===== config.mk =====
export PLATFORM = asap7
export DESIGN_NAME = ps2_key_decoder_flat
export DESIGN_NICKNAME = d
export VERILOG_FILES = /design/src/rtl/ps2_key_decoder_if.sv /design/src/rtl/ps2_key_decoder.sv /design/src/flat_wrapper.sv
export SDC_FILE = /design/constraint.sdc
export NUM_CORES = 1
export LEC_CHECK = 0
export ABC_AREA = 1
export BUFFER_PORTS_ARGS = -buffer_cell BUFx2_ASAP7_75t_R
export CAP_MARGIN = 20
export CORE_AREA = 1 1 9.4 9.6
export CORNER = BC
export DETAILED_ROUTE_END_ITERATION = 6
export DIE_AREA = 0 0 10.4 10.6
export MAX_ROUTING_LAYER = M5
export PLACE_DENSITY = 0.9
export RECOVER_POWER = 25
export SLEW_MARGIN = 20
export SYNTH_ARGS = -nofsm -noshare
export SYNTH_HDL_FRONTEND = slang
export SYNTH_SLANG_ARGS = --single-unit

===== constraint.sdc =====
# times in ps, capacitances in fF
create_clock -name clk -period 270 [get_ports clk]
set_clock_uncertainty 20 [all_clocks]
set_input_delay 40.5 -clock clk [delete_from_list [all_inputs] [get_ports clk]]
set_output_delay 40.5 -clock clk [all_outputs]
set_load 0.5 [all_outputs]

===== src/rtl/ps2_key_decoder_if.sv =====
// PS/2 receiver bundle: raw pins in, decoded key levels and byte strobes out.
// master = decoder side, slave = pin driver / key consumer side.
interface ps2_key_decoder_if;
  logic       ps2_clk;
  logic       ps2_data;
  logic       key_space;
  logic       key_left;
  logic       key_right;
  logic [7:0] rx_byte;
  logic       rx_valid;
  logic       frame_err;

  modport master (
    input  ps2_clk,
    input  ps2_data,
    output key_space,
    output key_left,
    output key_right,
    output rx_byte,
    output rx_valid,
    output frame_err
  );

  modport slave (
    output ps2_clk,
    output ps2_data,
    input  key_space,
    input  key_left,
    input  key_right,
    input  rx_byte,
    input  rx_valid,
    input  frame_err
  );
endinterface


===== src/rtl/ps2_key_decoder.sv =====
// PS/2 set-2 receiver + scan-code decoder driving space/left/right levels.
// Ports: clk, rst_n (async low), bus (master: ps2 pins in, keys/rx_byte/rx_valid/frame_err out).
// Optional PS2_PARITY_CHECK_EN: drop frames with bad odd parity.
module ps2_key_decoder #(
  parameter int CLK_FREQ   = 100_000_000,
  parameter int TIMEOUT_US = 200
) (
  input logic               clk,
  input logic               rst_n,
  ps2_key_decoder_if.master bus
);

  localparam int TIMEOUT_CYCLES = CLK_FREQ / 1_000_000 * TIMEOUT_US;
  localparam int TW = $clog2(TIMEOUT_CYCLES);

  typedef enum logic [1:0] {
    IDLE,
    DATA,
    PARITY,
    STOP
  } state_t;

  logic [1:0] clk_s;
  logic [1:0] dat_s;
  logic       clk_d;
  logic       fall;
  logic       din;

  state_t     state;
  logic [2:0] bit_cnt;
  logic [7:0] shreg;
  logic       par;
  logic       par_ok;
  logic [TW-1:0] gap;
  logic       ext;
  logic       brk;

  logic       k_space;
  logic       k_left;
  logic       k_right;
  logic [7:0] rx_byte_q;
  logic       rx_valid_q;
  logic       frame_err_q;

  assign din = dat_s[1];

`ifdef PS2_PARITY_CHECK_EN
  assign par_ok = ^{shreg, par};
`else
  // parity is sampled but has no effect on acceptance
  assign par_ok = par | 1'b1;
`endif

  always_ff @(posedge clk or negedge rst_n) begin
    if (!rst_n) begin
      clk_s <= 2'b11;
      dat_s <= 2'b11;
      clk_d <= 1'b1;
      fall  <= 1'b0;
    end else begin
      clk_s <= {clk_s[0], bus.ps2_clk};
      dat_s <= {dat_s[0], bus.ps2_data};
      clk_d <= clk_s[1];
      fall  <= clk_d & ~clk_s[1];
    end
  end

  always_ff @(posedge clk or negedge rst_n) begin
    if (!rst_n) begin
      state       <= IDLE;
      bit_cnt     <= '0;
      shreg       <= '0;
      par         <= 1'b0;
      gap         <= '0;
      ext         <= 1'b0;
      brk         <= 1'b0;
      k_space     <= 1'b0;
      k_left      <= 1'b0;
      k_right     <= 1'b0;
      rx_byte_q   <= 8'h00;
      rx_valid_q  <= 1'b0;
      frame_err_q <= 1'b0;
    end else begin
      rx_valid_q  <= 1'b0;
      frame_err_q <= 1'b0;

      if (rx_valid_q) begin
        unique case (rx_byte_q)
          8'hE0: ext <= 1'b1;
          8'hF0: brk <= 1'b1;
          default: begin
            if (rx_byte_q == 8'h29 && !ext)
              k_space <= ~brk;
            if (rx_byte_q == 8'h6B && ext)
              k_left <= ~brk;
            if (rx_byte_q == 8'h74 && ext)
              k_right <= ~brk;
            ext <= 1'b0;
            brk <= 1'b0;
          end
        endcase
      end

      if (fall) begin
        gap <= '0;
        unique case (state)
          IDLE: begin
            if (!din) begin
              state   <= DATA;
              bit_cnt <= '0;
            end
          end
          DATA: begin
            shreg   <= {din, shreg[7:1]};
            bit_cnt <= bit_cnt + 3'd1;
            if (bit_cnt == 3'd7)
              state <= PARITY;
          end
          PARITY: begin
            par   <= din;
            state <= STOP;
          end
          STOP: begin
            state <= IDLE;
            if (din && par_ok) begin
              rx_valid_q <= 1'b1;
              rx_byte_q  <= shreg;
            end else begin
              frame_err_q <= 1'b1;
            end
          end
          default: state <= IDLE;
        endcase
      end else if (state != IDLE) begin
        // stalled frame: abandon it and any pending prefix
        if (gap == TW'(TIMEOUT_CYCLES - 1)) begin
          state       <= IDLE;
          gap         <= '0;
          frame_err_q <= 1'b1;
          ext         <= 1'b0;
          brk         <= 1'b0;
        end else begin
          gap <= gap + TW'(1);
        end
      end
    end
  end

  assign bus.key_space = k_space;
  assign bus.key_left  = k_left;
  assign bus.key_right = k_right;
  assign bus.rx_byte   = rx_byte_q;
  assign bus.rx_valid  = rx_valid_q;
  assign bus.frame_err = frame_err_q;

endmodule


===== src/flat_wrapper.sv =====
// flat-port wrapper written by rule: the top's interface ports become plain ports
module ps2_key_decoder_flat 
#(
  parameter int CLK_FREQ   = 100_000_000,
  parameter int TIMEOUT_US = 200
)
  (clk, rst_n, bus_ps2_clk, bus_ps2_data, bus_key_space, bus_key_left, bus_key_right, bus_rx_byte, bus_rx_valid, bus_frame_err);
  ps2_key_decoder_if bus_i ();
  input logic clk;
  input logic rst_n;
  input wire logic [$bits(bus_i.ps2_clk)-1:0] bus_ps2_clk;
  input wire logic [$bits(bus_i.ps2_data)-1:0] bus_ps2_data;
  output wire logic [$bits(bus_i.key_space)-1:0] bus_key_space;
  output wire logic [$bits(bus_i.key_left)-1:0] bus_key_left;
  output wire logic [$bits(bus_i.key_right)-1:0] bus_key_right;
  output wire logic [$bits(bus_i.rx_byte)-1:0] bus_rx_byte;
  output wire logic [$bits(bus_i.rx_valid)-1:0] bus_rx_valid;
  output wire logic [$bits(bus_i.frame_err)-1:0] bus_frame_err;
  assign bus_i.ps2_clk = bus_ps2_clk;
  assign bus_i.ps2_data = bus_ps2_data;
  assign bus_key_space = bus_i.key_space;
  assign bus_key_left = bus_i.key_left;
  assign bus_key_right = bus_i.key_right;
  assign bus_rx_byte = bus_i.rx_byte;
  assign bus_rx_valid = bus_i.rx_valid;
  assign bus_frame_err = bus_i.frame_err;
  ps2_key_decoder #(.CLK_FREQ(CLK_FREQ), .TIMEOUT_US(TIMEOUT_US)) u_core (.clk(clk), .rst_n(rst_n), .bus(bus_i));
endmodule

==> qor.yml, run 1 <==
ant_nets: 0
rows: 31
p_leak_nw: 21.1
cts_tree: "built"
grt_max_degree: 31
first_pass_iters: 2
crit_arrival_ps: 233
grt_overflow: 0
die_w_um: 10.4
avgSynthCellArea_um2: 0.137
num-fill-cells: 329
worst_pin_slew_ps: 99.9
setup_tns_ps: 0
wl_per_cell_um: 1.49
synth_common_cells: "DFFASRHQNx1 (49), NOR2x1 (45), INVx1 (44)"
synth_area_leaders: "DFFASRHQNx1 (45%), NOR2x1 (9.5%), NAND2x1 (8.0%)"
die-area_um2: 110
reg2reg_from: "u_core.fall$_DFF_PN0_"
seq_area_frac_synth_pct: 44.8
clk_path_buf_depth: 2
cts_buffers: 5
fp.coreArea_um2: 70.1
ys_ff_latch: 49
regArea_um2: 18.6
outcome: "finished, final reports clean"
clockPowerShare_pct: 20.2
r2r_cells: 5
die_height_um: 10.6
required_ps: 278
p_sw_share_pct: 44.5
wl_m2_um: 237
grt_usage_pct: 10.2
layout-drive-gt1-share_pct: 19.4
synthArstFlopShare_pct: 100
crit_chain: "INVx2 -> NOR2x1 -> AOI21x1 -> NOR3x1 -> NOR2x1"
hp-class: "input port to flop"
routed-wl-m4_um: 46
start_util_pct: 59.2
setup_violations: 0
p_seq_share_pct: 43.8
fin_crit_ps: 225
critPathMaxFanout: 18
final_nets: 379
drc_errors: 0
cp_top_family: "flip-flops"
multi_input_area_um2: 19.6
endpoint_kind: "flop"
hold_depth: 4
rrSetupSlack_ps: 45
routabilityCongestion: 0.591
diodes: 0
ir_drop_mv: 3.94
crit_top_cell: "NOR2x1"
cts_sinks: 49
drtIter0Drc: 73
slew_headroom_pct: 68.8
critPathLaunchType: "flop"
finalPower_w: 0.000743
grt_pass1_vias: 2506
route.m3.wl_um: 355
fmax_mhz: 4440
wirelength_um: 652
syn_inst: 303
cts_setup_buffers: 0
power.density_nw_per_um2: 15700
slew_viol_final: 0
synth.most_common_cell: "DFFASRHQNx1"
area_growth_pct: 14.4
hold_viol: 0
clock-root-buffer: "BUFx2"
power.switching_w: 0.000331
cts.clk_slew.worst_paths_ps: 32
drt-vias-per-instance: 6.07
dp.cells: 422
grt_pass1_wl_um: 1140
final_cells: 438
hpwl_um: 507
syn_area_um2: 41.5
yosysTopAreaCell: "DFFASRHQNx1"
vias: 2658
rsz0062_at_grt: "false"
r2r_end: "u_core.state[0]$_DFFE_PN0P_"
path_class: "flop to flop"
cp.depth: 5
clk_latency_ps: 44
min-delay-start: "bus_ps2_clk"
post-route-period-util_pct: 83.4
num_io_pins: 17
cpPeakStageDelay_ps: 69
critPathBufInv: 1
min_to: "u_core.clk_s[0]$_DFF_PN1_"
crit_slowest_cell: "DFFASRHQNx1"
synth_ff_type: "DFFASRHQNx1"
p_int_w: 0.000412
synth_cell_type_count: 29
port_buffers: 16
h-tree-depth: 2
synth_top_area_share_pct: 44.8
pwr-share-comb_pct: 36.0
ctsResizeCount: 0
yosysWarningCount: 1
maxCapViolCount: 0
-- registers in the layout, summed over array words and instances (netlist names) --
signal and cells:
u_core.ext 1, u_core.gap 15, u_core.bus.key_right 1, u_core.bus.key_left 1
u_core.bus.frame_err 1, u_core.bit_cnt 3, u_core.state 2, u_core.shreg 8
u_core.brk 1, u_core.dat_s 2, u_core.fall 1, u_core.bus.key_space 1
u_core.clk_s 2, u_core.clk_d 1, u_core.bus.rx_valid 1, u_core.bus.rx_byte 8
-- cells in the final DEF, fill, tap and decap left out, drive strengths merged --
| cell type | instances |
|---|---|
| NAND2 | 41 |
| TIEHI | 49 |
| OAI21 | 13 |
| NAND3 | 5 |
| AOI21 | 10 |
| AND3 | 8 |
| AO32 | 2 |
| AOI22 | 2 |
| OA211 | 2 |
| OR4 | 2 |
| DFFASRHQN | 49 |
| AND4 | 6 |
| NOR2 | 52 |
| NOR3 | 7 |
| OR3 | 1 |
| CKINVDC | 1 |
| INV | 53 |
| BUF | 31 |
| AND2 | 10 |
| OA21 | 8 |
| AO21 | 22 |
| XOR2 | 2 |
-- power by group through the flow --
| stage | clock [W] | sequential, W | combinational, W |
|---|---|---|---|
| after global placement | 0 | 0.000330 | 0.000257 |
| after CTS | 0.000152 | 0.000325 | 0.000266 |
| after global routing | 0.000161 | 0.000329 | 0.000280 |
| after floorplan | 0 | 0.000324 | 0.000234 |
| after detailed placement | 0 | 0.000332 | 0.000263 |
| final | 0.000150 | 0.000326 | 0.000267 |
-- tightest hold or removal path, delay by kind of cell --
| family | cells | cell delay [ps] |
|---|---|---|
| buf+inv | 4 | 46 |
-- cell type report --
class / instances / share of cell area (%)
flip-flops and latches: 49 / 39.2
inverters: 52 / 5.16
well taps: 62 / 3.81
clock inverters: 2 / 0.830
repair buffers: 25 / 3.87
multi-input cells: 193 / 41.4
tie cells: 49 / 4.52
clock buffers: 6 / 1.26
-- repair_timing --
item | CTS | global route
hold buffers | 7 | 1
setup endpoints to repair | 0 | 0
hold endpoints to repair | 26 | 2
-- logic make-up (layout without fill, tap and decap cells) --
| group | count (synthesis) | after routing | share of synthesized area (%) |
|---|---|---|---|
| compound gates | 59 | 59 | 14.9 |
| simple gates | 132 | 132 | 31.6 |
| other cells | 1 | 49 | 0.105 |
| xor+xnor | 2 | 2 | 0.774 |
| buf+inv | 60 | 85 | 7.77 |
| flops | 49 | 49 | 44.8 |
-- through the flow --
| step | util, % | hold slack (ps) | setup WS [ps] | instance area [um^2] |
|---|---|---|---|---|
| 3_3_place_gp | 65.5 | 12.0 | 55.0 | 45.9 |
| 5_1_grt | 67.7 | 5.85 | 36.2 | 47.4 |
| 3_5_place_dp | 65.5 | 12.3 | 52.2 | 45.9 |
| 2_1_floorplan | - | -5.29 | 74.0 | 43.6 |
| 6_report | 67.7 | 10.0 | 44.8 | 47.4 |
| 4_1_cts | 67.6 | 1.23 | 45.9 | 47.4 |
-- metal layers --
layer / global-route usage (%) / part of all wire [%] / vias to the layer above
M4: 1.74 / 7.1 / 17
M5: 1.96 / 2.1 / 0
M6: - / 0 / 0
M7: - / 0 / -
M3: 17.1 / 54 / 112
M1: - / - / 1046
M2: 17.3 / 36 / 1483
-- worst max path at each step --
stage                                   start                     endpoint  slack (ps)
floorplan           u_core.gap[0]$_DFFE_PN0P_    u_core.gap[7]$_DFFE_PN0P_          74
global placement        u_core.fall$_DFF_PN0_  u_core.state[0]$_DFFE_PN0P_          55
detailed placement      u_core.fall$_DFF_PN0_  u_core.state[0]$_DFFE_PN0P_          52
CTS                     u_core.fall$_DFF_PN0_  u_core.state[0]$_DFFE_PN0P_          46
global route            u_core.fall$_DFF_PN0_  u_core.state[0]$_DFFE_PN0P_          36
finish                  u_core.fall$_DFF_PN0_  u_core.state[0]$_DFFE_PN0P_          45
Power figures use the tool's default switching activity.
==> run 2: changes to the inputs <==
--- a/config.mk
+++ b/config.mk
@@ -8,12 +8,12 @@
 export ABC_AREA = 1
 export BUFFER_PORTS_ARGS = -buffer_cell BUFx2_ASAP7_75t_R
 export CAP_MARGIN = 20
-export CORE_AREA = 1 1 9.4 9.6
+export CORE_AREA = 1 1 9.8 10
 export CORNER = BC
 export DETAILED_ROUTE_END_ITERATION = 6
-export DIE_AREA = 0 0 10.4 10.6
+export DIE_AREA = 0 0 10.8 11
 export MAX_ROUTING_LAYER = M5
-export PLACE_DENSITY = 0.9
+export PLACE_DENSITY = 0.87
 export RECOVER_POWER = 25
 export SLEW_MARGIN = 20
 export SYNTH_ARGS = -nofsm -noshare
==> constraint.sdc (replaced) <==
# times in ps, capacitances in fF
create_clock -name clk -period 200 [get_ports clk]
set_clock_uncertainty 20 [all_clocks]
set_input_delay 30 -clock clk [delete_from_list [all_inputs] [get_ports clk]]
set_output_delay 30 -clock clk [all_outputs]
set_load 0.5 [all_outputs]
==> qor.yml, run 2 (synthesis results as in run 1) <==
critPathLaunchType: "flop"
die_height_um: 11  # +3.8%
cts_sinks: 49  # unchanged
power.switching_w: 0.000454  # +37%
finalInstanceArea_um2: 49.8  # +4.9%
rrSetupSlack_ps: 4  # -40 ps
grt_pass1_wl_um: 1200  # +5.2%
post-route-period-util_pct: 97.8  # +14 points
clock-root-buffer: "BUFx2"
h-tree-depth: 2  # unchanged
largest_register_ff_count: 15  # unchanged
grt_max_degree: 21  # -32%
start_util_pct: 53.2  # -6.0 points
port_buffers: 16  # unchanged
final_cells: 470  # +7.3%
pwr-share-comb_pct: 40.4  # +4.4 points
whs_ps: 1.61  # -8.40 ps
regMostFlops: "u_core.gap"
hold_viol: 0  # unchanged
vias: 2817  # +6.0%
fin_util_pct: 63.9  # -3.8 points
fin_crit_ps: 196  # -29.5 ps
die_w_um: 10.8  # +3.8%
slew_headroom_pct: 78.4  # +9.6 points
endpoint_kind: "flop"
ir_drop_mv: 5.67  # +44%
critPathMaxFanout: 4  # -14
cts_tree: "built"
grt_usage_pct: 10.2  # -0.065 points
final_cell_mix: "DFFASRHQNx1 (49), TIEHIx1 (49), INVx1 (44), NOR2x1 (44), NAND2x1 (36)"
setup_violations: 0  # unchanged
cts_buffers: 5  # unchanged
dp.cells: 438  # +3.8%
crit_arrival_ps: 205  # -29 ps
crit_start: "u_core.gap[7]$_DFFE_PN0P_"
path_class: "flop to flop"
p_seq_share_pct: 42.3  # -1.5 points
wirelength_um: 712  # +9.2%
r2r_end: "u_core.gap[14]$_DFFE_PN0P_"
drc_errors: 0  # unchanged
drt-vias-per-instance: 5.99  # -1.2%
worst_pin_slew_ps: 69.2  # -30.7 ps
fmax_mhz: 5110  # +15%
placedInstanceArea_um2: 47.1  # +2.7%
wl_per_cell_um: 1.51  # +1.8%
first_pass_iters: 3  # +1
clk_path_buf_depth: 2  # unchanged
rows: 33  # +6.5%
p_leak_nw: 24.2  # +15%
reg2reg_from: "u_core.gap[7]$_DFFE_PN0P_"
fp.coreArea_um2: 77.9  # +11%
slew_viol_final: 0  # unchanged
p_int_w: 0.000554  # +35%
final_nets: 407  # +7.4%
clockPowerShare_pct: 17.2  # -3.0 points
num_io_pins: 17  # unchanged
die-area_um2: 119  # +7.8%
grt_overflow: 0  # unchanged
grt_pass1_vias: 2550  # +1.8%
rsz0062_at_grt: "true"
finalPower_w: 0.00101  # +36%
clk_latency_ps: 43  # about the same
area_growth_pct: 20.0
cts.clk_slew.worst_paths_ps: 34  # +2 ps
routabilityCongestion: 0.591  # unchanged
power.density_nw_per_um2: 20300  # +29%
layout-drive-gt1-share_pct: 25.7  # +6.3 points
maxCapViolCount: 0  # unchanged
required_ps: 209  # -69 ps
p_sw_share_pct: 45.1  # +0.51 points
ant_nets: 0  # unchanged
r2r_cells: 6  # +1
drtIter0Drc: 50  # -32%
hpwl_um: 517  # +1.8%
diodes: 0  # unchanged
hp-class: "input port to async pin"
outcome: "finished, final reports clean"
run 2: layout make-up:
type                    instances  area, um^2
clock buffers                   5       0.365
clock inverters                 3       0.262
fillers                       400        28.2
inverters                      52        2.45
multi-input cells             193        19.8
flip-flops and latches         49        18.6
well taps                      66        1.92
tie cells                      49        2.14
repair buffers                 53        4.26
run 2: how the worst max path moves through the flow:
| stage | to | slack [ps] | cells after the start |
|---|---|---|---|
| floorplan | u_core.gap[7]$_DFFE_PN0P_ | 4 | 6 |
| global placement | u_core.state[0]$_DFFE_PN0P_ | 8 | 6 |
| detailed placement | u_core.state[0]$_DFFE_PN0P_ | 4 | 7 |
| CTS | u_core.state[1]$_DFFE_PN0P_ | 0.7 | 6 |
| global route | u_core.gap[11]$_DFFE_PN0P_ | -2 | 7 |
| finish | u_core.gap[14]$_DFFE_PN0P_ | 4 | 6 |
run 2: worst max-delay path, stage by stage (launching register included):
cell         delay, ps
DFFASRHQNx1         58
NOR2x1              21
NAND2x1             22
NOR2x1              18
NAND2x2             12
XOR2x2              22
OAI21x1              8
run 2: metrics by stage:
stage	setup TNS [ps]	setup WS, ps
global placement	0	7.84
detailed placement	0	4.32
global route	-2.23	-1.52
finish	0	4.35
CTS	0	0.710
floorplan	0	3.96
run 2: metal layers:
| layer | GRT usage [%] | wire length [um] |
|---|---|---|
| M4 | 1.96 | 62 |
| M3 | 16.3 | 376 |
| M6 | - | 0 |
| M2 | 18.4 | 262 |
| M5 | 1.40 | 10 |
| M7 | - | 0 |
run 2: power groups by stage:
stage	Combinational (W)	Sequential [W]	Clock [W]
after CTS	0.000398	0.000429	0.000177
after floorplan	0.000315	0.000438	0
final	0.000408	0.000427	0.000174
after global placement	0.000386	0.000435	0
after global routing	0.000427	0.000432	0.000189
after detailed placement	0.000392	0.000438	0
run 2: timing repair:
action | in CTS | in global routing
pin swaps | 1 | 4
endpoints found under the setup margin | 3 | 9
setup buffers | 7 | 5
hold buffers | 12 | 0
resized for setup | 1 | 2
hold endpoints to repair | 27 | 0
==> run 3: changes to the inputs <==
--- a/config.mk
+++ b/config.mk
@@ -8,12 +8,12 @@
 export ABC_AREA = 1
 export BUFFER_PORTS_ARGS = -buffer_cell BUFx2_ASAP7_75t_R
 export CAP_MARGIN = 20
-export CORE_AREA = 1 1 9.8 10
+export CORE_AREA = 1 1 9.4 9.6
 export CORNER = BC
 export DETAILED_ROUTE_END_ITERATION = 6
-export DIE_AREA = 0 0 10.8 11
+export DIE_AREA = 0 0 10.4 10.6
 export MAX_ROUTING_LAYER = M5
-export PLACE_DENSITY = 0.87
+export PLACE_DENSITY = 0.9
 export RECOVER_POWER = 25
 export SLEW_MARGIN = 20
 export SYNTH_ARGS = -nofsm -noshare
==> constraint.sdc (replaced) <==
# times in ps, capacitances in fF
create_clock -name clk -period 190 [get_ports clk]
set_clock_uncertainty 20 [all_clocks]
set_input_delay 28.5 -clock clk [delete_from_list [all_inputs] [get_ports clk]]
set_output_delay 28.5 -clock clk [all_outputs]
set_load 0.5 [all_outputs]
==> qor.yml, run 3 (synthesis results as in run 1) <==
clock-root-buffer: "BUFx2"
outcome: "complete, but fails checks"
wl_per_cell_um: 1.48  # -2.2%
die_height_um: 10.6  # -3.6%
ir_drop_mv: 6.21  # +9.6%
regMostFlops: "u_core.gap"
critPathLaunchType: "flop"
rows: 31  # -6.1%
grt_pass1_vias: 2601  # +2.0%
hpwl_um: 536  # +3.7%
worst_pin_slew_ps: 59.9  # -9.24 ps
maxCapViolCount: 0  # unchanged
required_ps: 202  # -7 ps
violations: "setup timing"
endpoint_kind: "flop"
clk_latency_ps: 45  # about the same
hold_viol: 0  # unchanged
fmax_mhz: 5230  # +2.2%
drt-vias-per-instance: 6.07  # +1.2%
routabilityCongestion: 0.639  # +8.1%
cts_sinks: 49  # unchanged
worst_slack_ps: -1.35  # -5.70 ps
fin_crit_ps: 191  # -4.30 ps
num_io_pins: 17  # unchanged
power.density_nw_per_um2: 21600  # +6.5%
setup_violations: 4  # +4
drc_errors: 0  # unchanged
drtIter0Drc: 32  # -36%
setup_tns_ps: -3.38  # -3.38 ps
start_util_pct: 59.2  # +6.0 points
diodes: 0  # unchanged
hp-class: "input port to flop"
vias: 2876  # +2.1%
grt_max_degree: 20  # -4.8%
cts.clk_slew.worst_paths_ps: 37  # +3 ps
die_w_um: 10.4  # -3.7%
largest_register_ff_count: 15  # unchanged
wirelength_um: 702  # -1.4%
crit_arrival_ps: 203  # -2 ps
cts_buffers: 5  # unchanged
slew_viol_final: 0  # unchanged
fp.coreArea_um2: 70.1  # -10%
post-route-period-util_pct: 101  # +2.9 points
grt_overflow: 0  # unchanged
final_nets: 415  # +2.0%
place_ws_ps: 3.26  # -1.07 ps
h-tree-depth: 2  # unchanged
cts_tree: "built"
area_growth_pct: 22.2
p_leak_nw: 24.9  # +3.1%
critPathMaxFanout: 6  # +2
port_buffers: 16  # unchanged
ant_nets: 0  # unchanged
clk_path_buf_depth: 2  # unchanged
die-area_um2: 110  # -7.2%
rsz0062_at_grt: "true"
final_cell_mix: "DFFASRHQNx1 (49), TIEHIx1 (49), INVx1 (44), NOR2x1 (44), NAND2x1 (36)"
grt_pass1_wl_um: 1140  # -4.6%
layout-drive-gt1-share_pct: 27.2  # +1.4 points
path_class: "flop to flop"
grt_usage_pct: 10.3  # +0.12 points
first_pass_iters: 3  # unchanged
slew_headroom_pct: 81.3  # +2.9 points
[run 3: cell count changes in the layout (fill, tap and decap cells not counted), sizes merged]
cell     before  now
INV          55   54
CKINVDC       0    1
NAND2        41   42
BUF          58   65
[run 3: what timing repair did]
| item | in CTS | in global routing |
|---|---|---|
| endpoints found under the hold margin | 32 | 0 |
| setup buffers | 5 | 4 |
| gates resized for setup | 1 | 2 |
| hold buffers | 12 | 0 |
| cloned | 0 | 1 |
| endpoints found under the setup margin | 5 | 16 |
| pin swaps | 10 | 4 |
[run 3: routing by layer]
layer / wire length [um] / GRT usage, %
M7: 0 / -
M6: 0 / -
M5: 12 / 1.62
M4: 67 / 1.89
M3: 382 / 17.5
M2: 240 / 17.2
[run 3: path summary, 6_finish.rpt]
check | start | endpoint | slack, ps | cells after the start
max | u_core.gap[0]$_DFFE_PN0P_ | u_core.gap[7]$_DFFE_PN0P_ | -1 | 6
min | bus_ps2_data | u_core.dat_s[0]$_DFF_PN1_ | 7 | 5
max reg2reg | u_core.gap[0]$_DFFE_PN0P_ | u_core.gap[7]$_DFFE_PN0P_ | -1 | 6
min reg2reg | u_core.clk_s[0]$_DFF_PN1_ | u_core.clk_s[1]$_DFF_PN1_ | 13 | 1
max in group asynchronous | rst_n | u_core.clk_d$_DFF_PN1_ | 100 | 5
min in group asynchronous | rst_n | u_core.gap[4]$_DFFE_PN0P_ | 11 | 5
[run 3: area by class of cell]
cell class,count,area [um^2]
clock inverter,3,0.525
timing repair buffer,60,4.81
multi-input combinational,194,20.0
tie,49,2.14
tap,62,1.81
clock buffer,5,0.365
inverter,52,2.45
sequential,49,18.6
fill,319,19.4
[run 3: where the power goes]
group	internal, W	switching, W	total (W)
registers	0.000372	0.0000830	0.000455
logic	0.000177	0.000267	0.000444
clock network	0.0000514	0.000144	0.000195
[run 3: stage by stage]
stage          hold WS (ps)  cell area, um^2  utilization (%)  total power (W)  std cells
6_report               6.77             50.7             72.3          0.00109        474
3_5_place_dp           9.88             47.9             68.4         0.000890        444
5_1_grt                5.40             50.7             72.3          0.00113        474
4_1_cts                6.23             50.2             71.6          0.00109        469
2_1_floorplan         -17.3             43.7                -         0.000792        351
3_3_place_gp           9.59             47.9             68.4         0.000879        444
[run 3: worst max-delay path: stages (launching register included)]
cell         delay [ps]
DFFASRHQNx1          54
NOR2x2               17
NAND2x2              23
NOR2x2               16
NAND2x1              16
AND2x2               17
OA21x2               16
